==> src/rtl/sayeh_controller.sv <==
// sayeh_controller: multi-cycle control unit for the SAYEH CPU.
// Sequences fetch / decode / execute / memory-wait / PC-increment and drives
// every datapath control strobe from the state, the IR contents, the flags
// and the memory ready handshake.
// Ports:
//   clk, ExternalReset (sync, active high)
//   Instruction[15:0]  IR contents; Cout, Zout flags; MemDataReady handshake
//   outputs: bus strobes, addressing-unit selects, ALU one-hot select,
//            register-file / WP / IR / SR loads, bus drivers, flag controls
module sayeh_controller (
    input  logic        clk,
    input  logic        ExternalReset,
    input  logic [15:0] Instruction,
    input  logic        Cout,
    input  logic        Zout,
    input  logic        MemDataReady,
    output logic        ReadMem, WriteMem, ReadIO, WriteIO,
    output logic        ResetPC, PCplusI, PCplus1, RplusI, Rplus0, EnablePC,
    output logic        Rs_on_AddressUnitRSide, Rd_on_AddressUnitRSide,
    output logic        B15to0, AandB, AorB, notB, shlB, shrB, AaddB, AsubB, AmulB, AcmpB,
    output logic        RFLwrite, RFHwrite,
    output logic        WPreset, WPadd, IRload, SRload,
    output logic        Address_on_Databus, ALU_on_Databus, IR_on_LOpndBus, IR_on_HOpndBus,
    output logic        RFright_on_OpndBus,
    output logic        Cset, Creset, Zset, Zreset, Shadow
);

    typedef enum logic [2:0] {
        S_RESET, S_FETCH, S_DECODE, S_EXEC, S_MEMWAIT, S_INCPC, S_HALT
    } state_t;

    state_t state;
    logic   shadow_q;   // executing the low (shadow) byte of a short pair

    // In the shadow byte the low 8 bits carry the opcode/sub fields.
    logic [3:0] op, sub;
    logic       is_load, is_store, is_mem, is_long, is_hlt, jump_taken, has_shadow;

    assign op         = shadow_q ? Instruction[7:4] : Instruction[15:12];
    assign sub        = shadow_q ? Instruction[3:0] : Instruction[11:8];
    assign is_load    = (op == 4'h2) || (op == 4'h4);
    assign is_store   = (op == 4'h3) || (op == 4'h5);
    assign is_mem     = is_load || is_store;
    // A 1111 nibble in the shadow byte has no meaning and executes as nop.
    assign is_long    = (op == 4'hF) && !shadow_q;
    assign is_hlt     = (op == 4'h0) && (sub == 4'h1);
    // Branches in the shadow byte are ignored.
    assign jump_taken = (!shadow_q && op == 4'h0 &&
                         (sub == 4'h7 || (sub == 4'h8 && Zout) || (sub == 4'h9 && Cout)))
                      || (is_long && sub[1:0] == 2'b11);
    assign has_shadow = !shadow_q && !is_long && (Instruction[7:0] != 8'h00);

    always_ff @(posedge clk) begin
        if (ExternalReset) begin
            state    <= S_RESET;
            shadow_q <= 1'b0;
        end else begin
            case (state)
                S_RESET:  state <= S_FETCH;
                S_FETCH:  if (MemDataReady) state <= S_DECODE;
                S_DECODE: begin
                    state    <= S_EXEC;
                    shadow_q <= 1'b0;
                end
                S_EXEC: begin
                    if (is_hlt)          state <= S_HALT;
                    else if (jump_taken) state <= S_FETCH;
                    else if (is_mem)     state <= S_MEMWAIT;
                    else if (has_shadow) begin
                        state    <= S_EXEC;
                        shadow_q <= 1'b1;
                    end else             state <= S_INCPC;
                end
                S_MEMWAIT: begin
                    if (MemDataReady) begin
                        if (has_shadow) begin
                            state    <= S_EXEC;
                            shadow_q <= 1'b1;
                        end else state <= S_INCPC;
                    end
                end
                S_INCPC:  state <= S_FETCH;
                S_HALT:   state <= S_HALT;
                default:  state <= S_RESET;
            endcase
        end
    end

    always_comb begin
        {ReadMem, WriteMem, ReadIO, WriteIO} = '0;
        {ResetPC, PCplusI, PCplus1, RplusI, Rplus0, EnablePC} = '0;
        {Rs_on_AddressUnitRSide, Rd_on_AddressUnitRSide} = '0;
        {B15to0, AandB, AorB, notB, shlB, shrB, AaddB, AsubB, AmulB, AcmpB} = '0;
        {RFLwrite, RFHwrite, WPreset, WPadd, IRload, SRload} = '0;
        {Address_on_Databus, ALU_on_Databus, IR_on_LOpndBus, IR_on_HOpndBus} = '0;
        RFright_on_OpndBus = 1'b0;
        {Cset, Creset, Zset, Zreset, Shadow} = '0;

        case (state)
            S_RESET: begin
                ResetPC  = 1'b1;
                EnablePC = 1'b1;
                WPreset  = 1'b1;
            end
            S_FETCH: begin
                ReadMem = 1'b1;
                IRload  = MemDataReady;
            end
            S_INCPC: begin
                PCplus1  = 1'b1;
                EnablePC = 1'b1;
            end
            S_EXEC, S_MEMWAIT: begin
                Shadow = shadow_q;
                if (is_mem) begin
                    // MEMWAIT repeats the EXEC address/strobe/data controls so
                    // the transfer stays stable until ready.
                    Rplus0 = 1'b1;
                    if (is_load) begin
                        Rs_on_AddressUnitRSide = 1'b1;
                        ReadMem  = (op == 4'h2);
                        ReadIO   = (op == 4'h4);
                        RFLwrite = (state == S_MEMWAIT) && MemDataReady;
                        RFHwrite = (state == S_MEMWAIT) && MemDataReady;
                    end else begin
                        Rd_on_AddressUnitRSide = 1'b1;
                        RFright_on_OpndBus     = 1'b1;
                        B15to0                 = 1'b1;
                        ALU_on_Databus         = 1'b1;
                        WriteMem = (op == 4'h3);
                        WriteIO  = (op == 4'h5);
                    end
                end else if (state == S_EXEC) begin
                    case (op)
                        4'h0: begin
                            case (sub)
                                4'h2: Zset    = 1'b1;
                                4'h3: Zreset  = 1'b1;
                                4'h4: Cset    = 1'b1;
                                4'h5: Creset  = 1'b1;
                                4'h6: WPreset = 1'b1;
                                4'hA: WPadd   = 1'b1;
                                default: ;
                            endcase
                            if (jump_taken) begin
                                PCplusI  = 1'b1;
                                EnablePC = 1'b1;
                            end
                        end
                        4'h1: begin
                            RFright_on_OpndBus = 1'b1;
                            B15to0             = 1'b1;
                            ALU_on_Databus     = 1'b1;
                            RFLwrite           = 1'b1;
                            RFHwrite           = 1'b1;
                        end
                        4'hE: begin
                            RFright_on_OpndBus = 1'b1;
                            AcmpB              = 1'b1;
                            SRload             = 1'b1;
                        end
                        4'hF: begin
                            if (!shadow_q) begin
                                case (sub[1:0])
                                    2'b00: begin
                                        IR_on_LOpndBus = 1'b1;
                                        B15to0         = 1'b1;
                                        ALU_on_Databus = 1'b1;
                                        RFLwrite       = 1'b1;
                                    end
                                    2'b01: begin
                                        IR_on_HOpndBus = 1'b1;
                                        B15to0         = 1'b1;
                                        ALU_on_Databus = 1'b1;
                                        RFHwrite       = 1'b1;
                                    end
                                    2'b10: begin
                                        // PC+I is computed on the address unit but
                                        // only routed to the RF; PC itself holds.
                                        PCplusI            = 1'b1;
                                        Address_on_Databus = 1'b1;
                                        RFLwrite           = 1'b1;
                                        RFHwrite           = 1'b1;
                                    end
                                    default: begin
                                        Rd_on_AddressUnitRSide = 1'b1;
                                        RplusI                 = 1'b1;
                                        EnablePC               = 1'b1;
                                    end
                                endcase
                            end
                        end
                        default: begin
                            // 0110..1101: two-operand ALU ops writing Rd and SR
                            RFright_on_OpndBus = 1'b1;
                            ALU_on_Databus     = 1'b1;
                            RFLwrite           = 1'b1;
                            RFHwrite           = 1'b1;
                            SRload             = 1'b1;
                            case (op)
                                4'h6:    AandB = 1'b1;
                                4'h7:    AorB  = 1'b1;
                                4'h8:    notB  = 1'b1;
                                4'h9:    shlB  = 1'b1;
                                4'hA:    shrB  = 1'b1;
                                4'hB:    AaddB = 1'b1;
                                4'hC:    AsubB = 1'b1;
                                default: AmulB = 1'b1;
                            endcase
                        end
                    endcase
                end
            end
            default: ;
        endcase
    end

endmodule

==> config.mk <==
export PLATFORM = ihp-sg13g2
export DESIGN_NAME = sayeh_controller
export DESIGN_NICKNAME = d
export VERILOG_FILES = /design/src/rtl/sayeh_controller.sv
export SDC_FILE = /design/constraint.sdc
export NUM_CORES = 1
export LEC_CHECK = 0
export ABC_AREA = 1
export ABC_CLOCK_PERIOD_IN_PS = 2800
export BUFFER_PORTS_ARGS = -buffer_cell sg13g2_buf_2
export CAP_MARGIN = 30
export CORE_UTILIZATION = 40
export CTS_CLUSTER_SIZE = 8
export DETAILED_ROUTE_END_ITERATION = 7
export GPL_TIMING_DRIVEN = 1
export PLACE_DENSITY = 0.68
export SLEW_MARGIN = 20
export SYNTH_ARGS = -nofsm -noshare
export SYNTH_HDL_FRONTEND = slang
export SYNTH_SLANG_ARGS = --single-unit
==> constraint.sdc <==
create_clock -name clk -period 2.8 [get_ports clk]
set_clock_uncertainty 0.05 [all_clocks]
set_input_delay 0.14 -clock clk [delete_from_list [all_inputs] [get_ports clk]]
set_output_delay 0.14 -clock clk [all_outputs]
set_load 0.05 [all_outputs]
After elaboration in Yosys (flattened, before gate mapping)
Cells that the tools add are included.
{ "word_totals": {"regBits": 4, "latch_bits": 0, "ram_bits": 0, "rom_bits": 0, "input_bits": 21, "out_inout_bits": 38, "elab_cells": 253, "memories": 0} }
{ "classes": {"add_sub_neg": 0, "n_mul": 0, "div": 0, "magnitude_cmp": 0, "eq_ne": 38, "n_shift": 0, "muxes": 177, "n_bitwise": 0, "reduce_logical": 36} }
{ "op_table": {"columns": ["operator", "count"], "rows": [
  ["1-bit 2-to-1 mux", 158],
  ["4-bit == test (second input constant)", 10],
  ["4-bit by 3-bit == test with 1-bit output (second input constant)", 8],
  ["3-bit 2-to-1 mux", 6],
  ["1-bit case mux with 2 select lines", 9],
  ["3-bit case mux with 6 select lines", 1],
  ["4-bit by 2-bit == test with 1-bit output (second input constant)", 4],
  ["2-bit OR reduction", 7],
  ["1-bit logical AND", 10],
  ["2-bit inequality test (second input constant)", 5],
  ["3-bit == test (second input constant)", 3],
  ["4-bit by 1-bit == test with 1-bit output (second input constant)", 2],
  ["4-bit 2-to-1 mux", 2],
  ["8-bit nonzero test", 1],
  ["7-bit OR reduction", 1],
  ["3-bit by 2-bit == test with 1-bit output (second input constant)", 2],
  ["1-bit logical OR", 6],
  ["3-bit OR reduction", 2],
  ["5-bit AND reduction", 1],
  ["2-bit == test (second input constant)", 2],
  ["4-bit zero test", 1],
  ["4-bit OR reduction", 1],
  ["3-bit by 1-bit == test with 1-bit output (second input constant)", 1],
  ["3-bit zero test", 1],
  ["other kinds (6)", 7]
]} }

Longest topological paths before layout
{ "logic_depth": {"ltp_word": 12, "mapped_depth": 14, "depth_no_buf": 14} }

Worst setup path after synthesis
No wires, ideal clock.
{ "synth_path": {"path_type": "reg-to-output", "start": "reg shadow_q", "end": "out EnablePC", "arrival_ns": 1.833, "t_required_ns": 2.610, "slack_ns": 0.777, "path_stages_with_launch": 9, "path_buffers": 1, "cell_sequence": "dfrbpq_1 buf_8 o21ai_1 nand2_1 nor2_1 inv_1 nor4_1 nor3_1 o21ai_1"} }
{ "synth_via": {"elab_chain_len": 12, "elab_cells_between_ends": 36, "cone_classes": "11 x eq/ne; 9 x mux; 16 x reduce/logical"} }
{ "synth_rtl": {"columns": ["element", "line", "text"], "rows": [
  ["from (decl)", "33", "logic shadow_q;"],
  ["from (signal assigned)", "56", "shadow_q <= 1'b0;"],
  ["from (signal assigned)", "63", "shadow_q <= 1'b0;"],
  ["from (signal assigned)", "71", "shadow_q <= 1'b1;"],
  ["4-bit 2-to-1 mux", "40", "assign sub = shadow_q ? Instruction[3:0] : Instruction[11:8];"],
  ["4-bit == test", "49", "(sub == 4'h7 || (sub == 4'h8 && Zout) || (sub == 4'h9 && Cout)))"],
  ["1-bit logical AND", "49", null],
  ["1-bit logical OR (2 in series)", "49", null],
  ["1-bit logical AND", "48", "assign jump_taken = (!shadow_q && op == 4'h0 &&"],
  ["1-bit logical OR", "50", "|| (is_long && sub[1:0] == 2'b11);"],
  ["1-bit 2-to-1 mux", "145", "if (jump_taken) begin"],
  ["1-bit case mux with 2 select lines", "134", "case (op)"],
  ["1-bit 2-to-1 mux", "133", "end else if (state == S_EXEC) begin"],
  ["1-bit 2-to-1 mux (*)", "115", "if (is_mem) begin"],
  ["1-bit case mux with 2 select lines (*)", "99", "case (state)"],
  ["to (decl)", "18", "output logic ResetPC, PCplusI, PCplus1, RplusI, Rplus0, EnablePC,"]
]} }
Mark *: on every way between the ends. The rest lies on a longest branch, timed or not.

Worst setup path after layout
{ "layout_path": {"start": "reg shadow_q", "end": "out RFHwrite"} }
{ "layout_via": {"elab_chain_len": 9, "elab_cells_between_ends": 23, "cone_classes": "8 x eq/ne; 9 x mux; 6 x reduce/logical"} }
{ "layout_rtl": {"columns": ["element", "line", "text"], "rows": [
  ["4-bit 2-to-1 mux", "40", null],
  ["2-bit by 1-bit == test with 1-bit output or 2-bit == test (tied branches)", "164", "case (sub[1:0])"],
  ["2-bit OR reduction (no line)", null, null],
  ["1-bit 2-to-1 mux", "164", null],
  ["1-bit 2-to-1 mux", "163", "if (!shadow_q) begin"],
  ["1-bit case mux with 2 select lines", "134", null],
  ["1-bit 2-to-1 mux", "133", null],
  ["1-bit 2-to-1 mux (*)", "115", null],
  ["1-bit 2-to-1 mux (*)", "99", null],
  ["to (decl)", "21", "output logic RFLwrite, RFHwrite,"]
]} }
Marked as above.

==> qor.yml <==
ys_top_cells_by_count: "nor2_1 (41), inv_1 (35), nand2_1 (35), nand3_1 (13), o21ai_1 (13)"
max-vdd-ir-drop_mv: 2.030
ys_seq_area_share_pct: 11.74
core_area_um2: 3890
cellPowerDensity_nw_per_um2: 156.9
tns_ns: 0
fp.dieArea_um2: 9920
worstReg2RegStart: "shadow_q$_SDFFE_PP0P_"
dpl.cell_count: 251
min_path_type: "in -> reg"
n_fill_cell: 258
end_kind: "output pin"
syn_to_final_growth_pct: 33.48
worstSetupPathType: "reg -> out"
die_w_um: 99.60
clk_latency_ns: 0.14
numPortBuffers: 58
grt_setup_unrepaired: "no"
stdcell_count: 254
slew_viol_final: 0
period_minus_slack_ns: 1.929
worst_slew_pin_slew_ns: 0.4758
drt_iter0_drc: 121
cp-startpoint: "shadow_q$_SDFFE_PP0P_"
overflow: 0
syn_area_um2: 1669
fmax_mhz: 518.5
ff_latch_area_um2: 196.0
relSlewSlack_pct: 81.02
drv_fanout: 0
num_antenna_cells: 0
vias: 1362
hold_ws_ns: 0.06998
clk_pin_slew_ns: 0.04
viasPerCell: 5.362
track_usage_pct: 7.225
startpoint_type: "flip-flop"
drt_pass1_iterations: 4
arrival_ns: 1.74
drc: 0
multiInputGateArea_um2: 1230
setup_ws_ns: 0.8714
synth.area.top_cells: "nor2_1 (18%), nand2_1 (15%), dfrbpq_1 (12%)"
cp_max_fo: 8
postCtsSetupBuffers: 0
gp_congestion: 0.5281
grt_pass1_wl_mm: 8.107
yosys.area.top_type: "nor2_1"
h-tree-depth: 1
wl_metal3_mm: 2.370
drive_gt1_share_pct: 27.56
status: "complete, no violations"
pin_count: 59
cts_sinks: 4
post_cts_resized: 0
hold_viol: 0
ant_nets: 0
wirelength_mm: 5.062
cts_tree: "done"
n_tap_cell: 0
detailroute.wirelength.metal4_um: 113
hp-start: "ExternalReset"
drt-metal2-wl_mm: 2.578
antenna_found_initial: 0
ys_warn_count: 1
finalCoreUtilization_pct: 57.28
period_share_pct: 68.88
grt_max_degree: 9
wl_per_cell_um: 19.93
layout.nets: 277
grt_pass1_vias: 1402
synth.most_common_cell: "nor2_1"
cts_buffers: 3
initial_core_util_pct: 42.91
ys_types: 21
setup_viol: 0
syn_area_per_cell_um2: 8.832
dpl_worst_slack_ns: 1.056
ys.flop_type: "dfrbpq_1"
rows: 16
p_leak_nw: 110.5
netlist.area_leader.share_pct: 17.83
die_h_um: 99.60
cts-root-buf: "buf_2"
required_ns: 2.61
ys_ff_latch: 4
dp_hpwl_mm: 4.476
ctsLongestPathBuffers: 2
syn_inst: 189
cap_viol_max_count: 0
holdBufCountCts: 0
final timing paths:
check / endpoint / slack, ns / depth (start not counted)
max: RFHwrite / 0.87 / 10
min: state[0]$_SDFFE_PP0P_ / 0.07 / 2
min reg2reg: state[1]$_SDFFE_PP0P_ / 0.40 / 2
max reg2reg: shadow_q$_SDFFE_PP0P_ / 1.16 / 11
placed cells by master (no fill, tap or decap), types with 4 or more instances in the layout:
cell / Yosys / routed
inv_1: 35 / 35
nor2_1: 41 / 41
a21oi_1: 7 / 7
nor3_1: 12 / 12
nor4_1: 5 / 5
tiehi: 1 / 4
nand2b_1: 4 / 4
o21ai_1: 13 / 13
nand2_2: 4 / 4
nor2b_1: 4 / 4
nand3_1: 13 / 13
dfrbpq_1: 4 / 4
nand2_1: 35 / 35
buf_2: 0 / 61
critical path, cell delays in order, from the launching register on:
cell and delay [ns]:
dfrbpq_1 0.26, buf_1 0.19, nand2_1 0.08, o21ai_1 0.13, nand2_1 0.13, nor2_1 0.12
inv_1 0.07, nor3_1 0.19, a221oi_1 0.12, o21ai_1 0.13, buf_2 0.18
cells by family (layout without fill, tap and decap cells):
kind of cell           count (synthesis)  in the layout  synth area share [%]
AND/OR/NAND/NOR                      123            123                 60.22
buffers and inverters                 38            100                 14.13
AO/OA/AOI/OAI                         23             23                 13.48
flip-flops                             4              4                 11.74
other                                  1              4                0.4348
registers in the layout, indices dropped and copies added, names as in the netlist:
| register | count |
|---|---|
| state | 3 |
| shadow_q | 1 |
through the flow:
step	total power (W)	instance area, µm²
floorplan	0.0002558	1691
global placement	0.0003095	2201
detailed placement	0.0003095	2201
CTS	0.0003500	2228
global route	0.0003780	2228
finish	0.0003495	2228
where the power goes:
part,total [W],internal (W),switching (W)
sequential,0.0000937,0.0000871,0.00000659
combinational,0.000217,0.0000636,0.000153
clock,0.0000392,0.0000210,0.0000181
total,0.000350,0.000172,0.000178
layer usage:
metal / GRT usage, % / up-vias / share of wire [%]
Metal5: 0 / - / 0
Metal4: 0 / 0 / 2.2
Metal2: 18.38 / 608 / 51
Metal3: 11.37 / 25 / 47
Metal1: - / 729 / -
cell type report:
type	count	share of cell area, %
sequential	4	8.795
timing repair buffer	61	24.59
clock buffer	3	1.222
inverter	36	8.876
tie	4	1.303
multi-input combinational	146	55.21
Note: power is estimated with default switching activity, not from simulation.
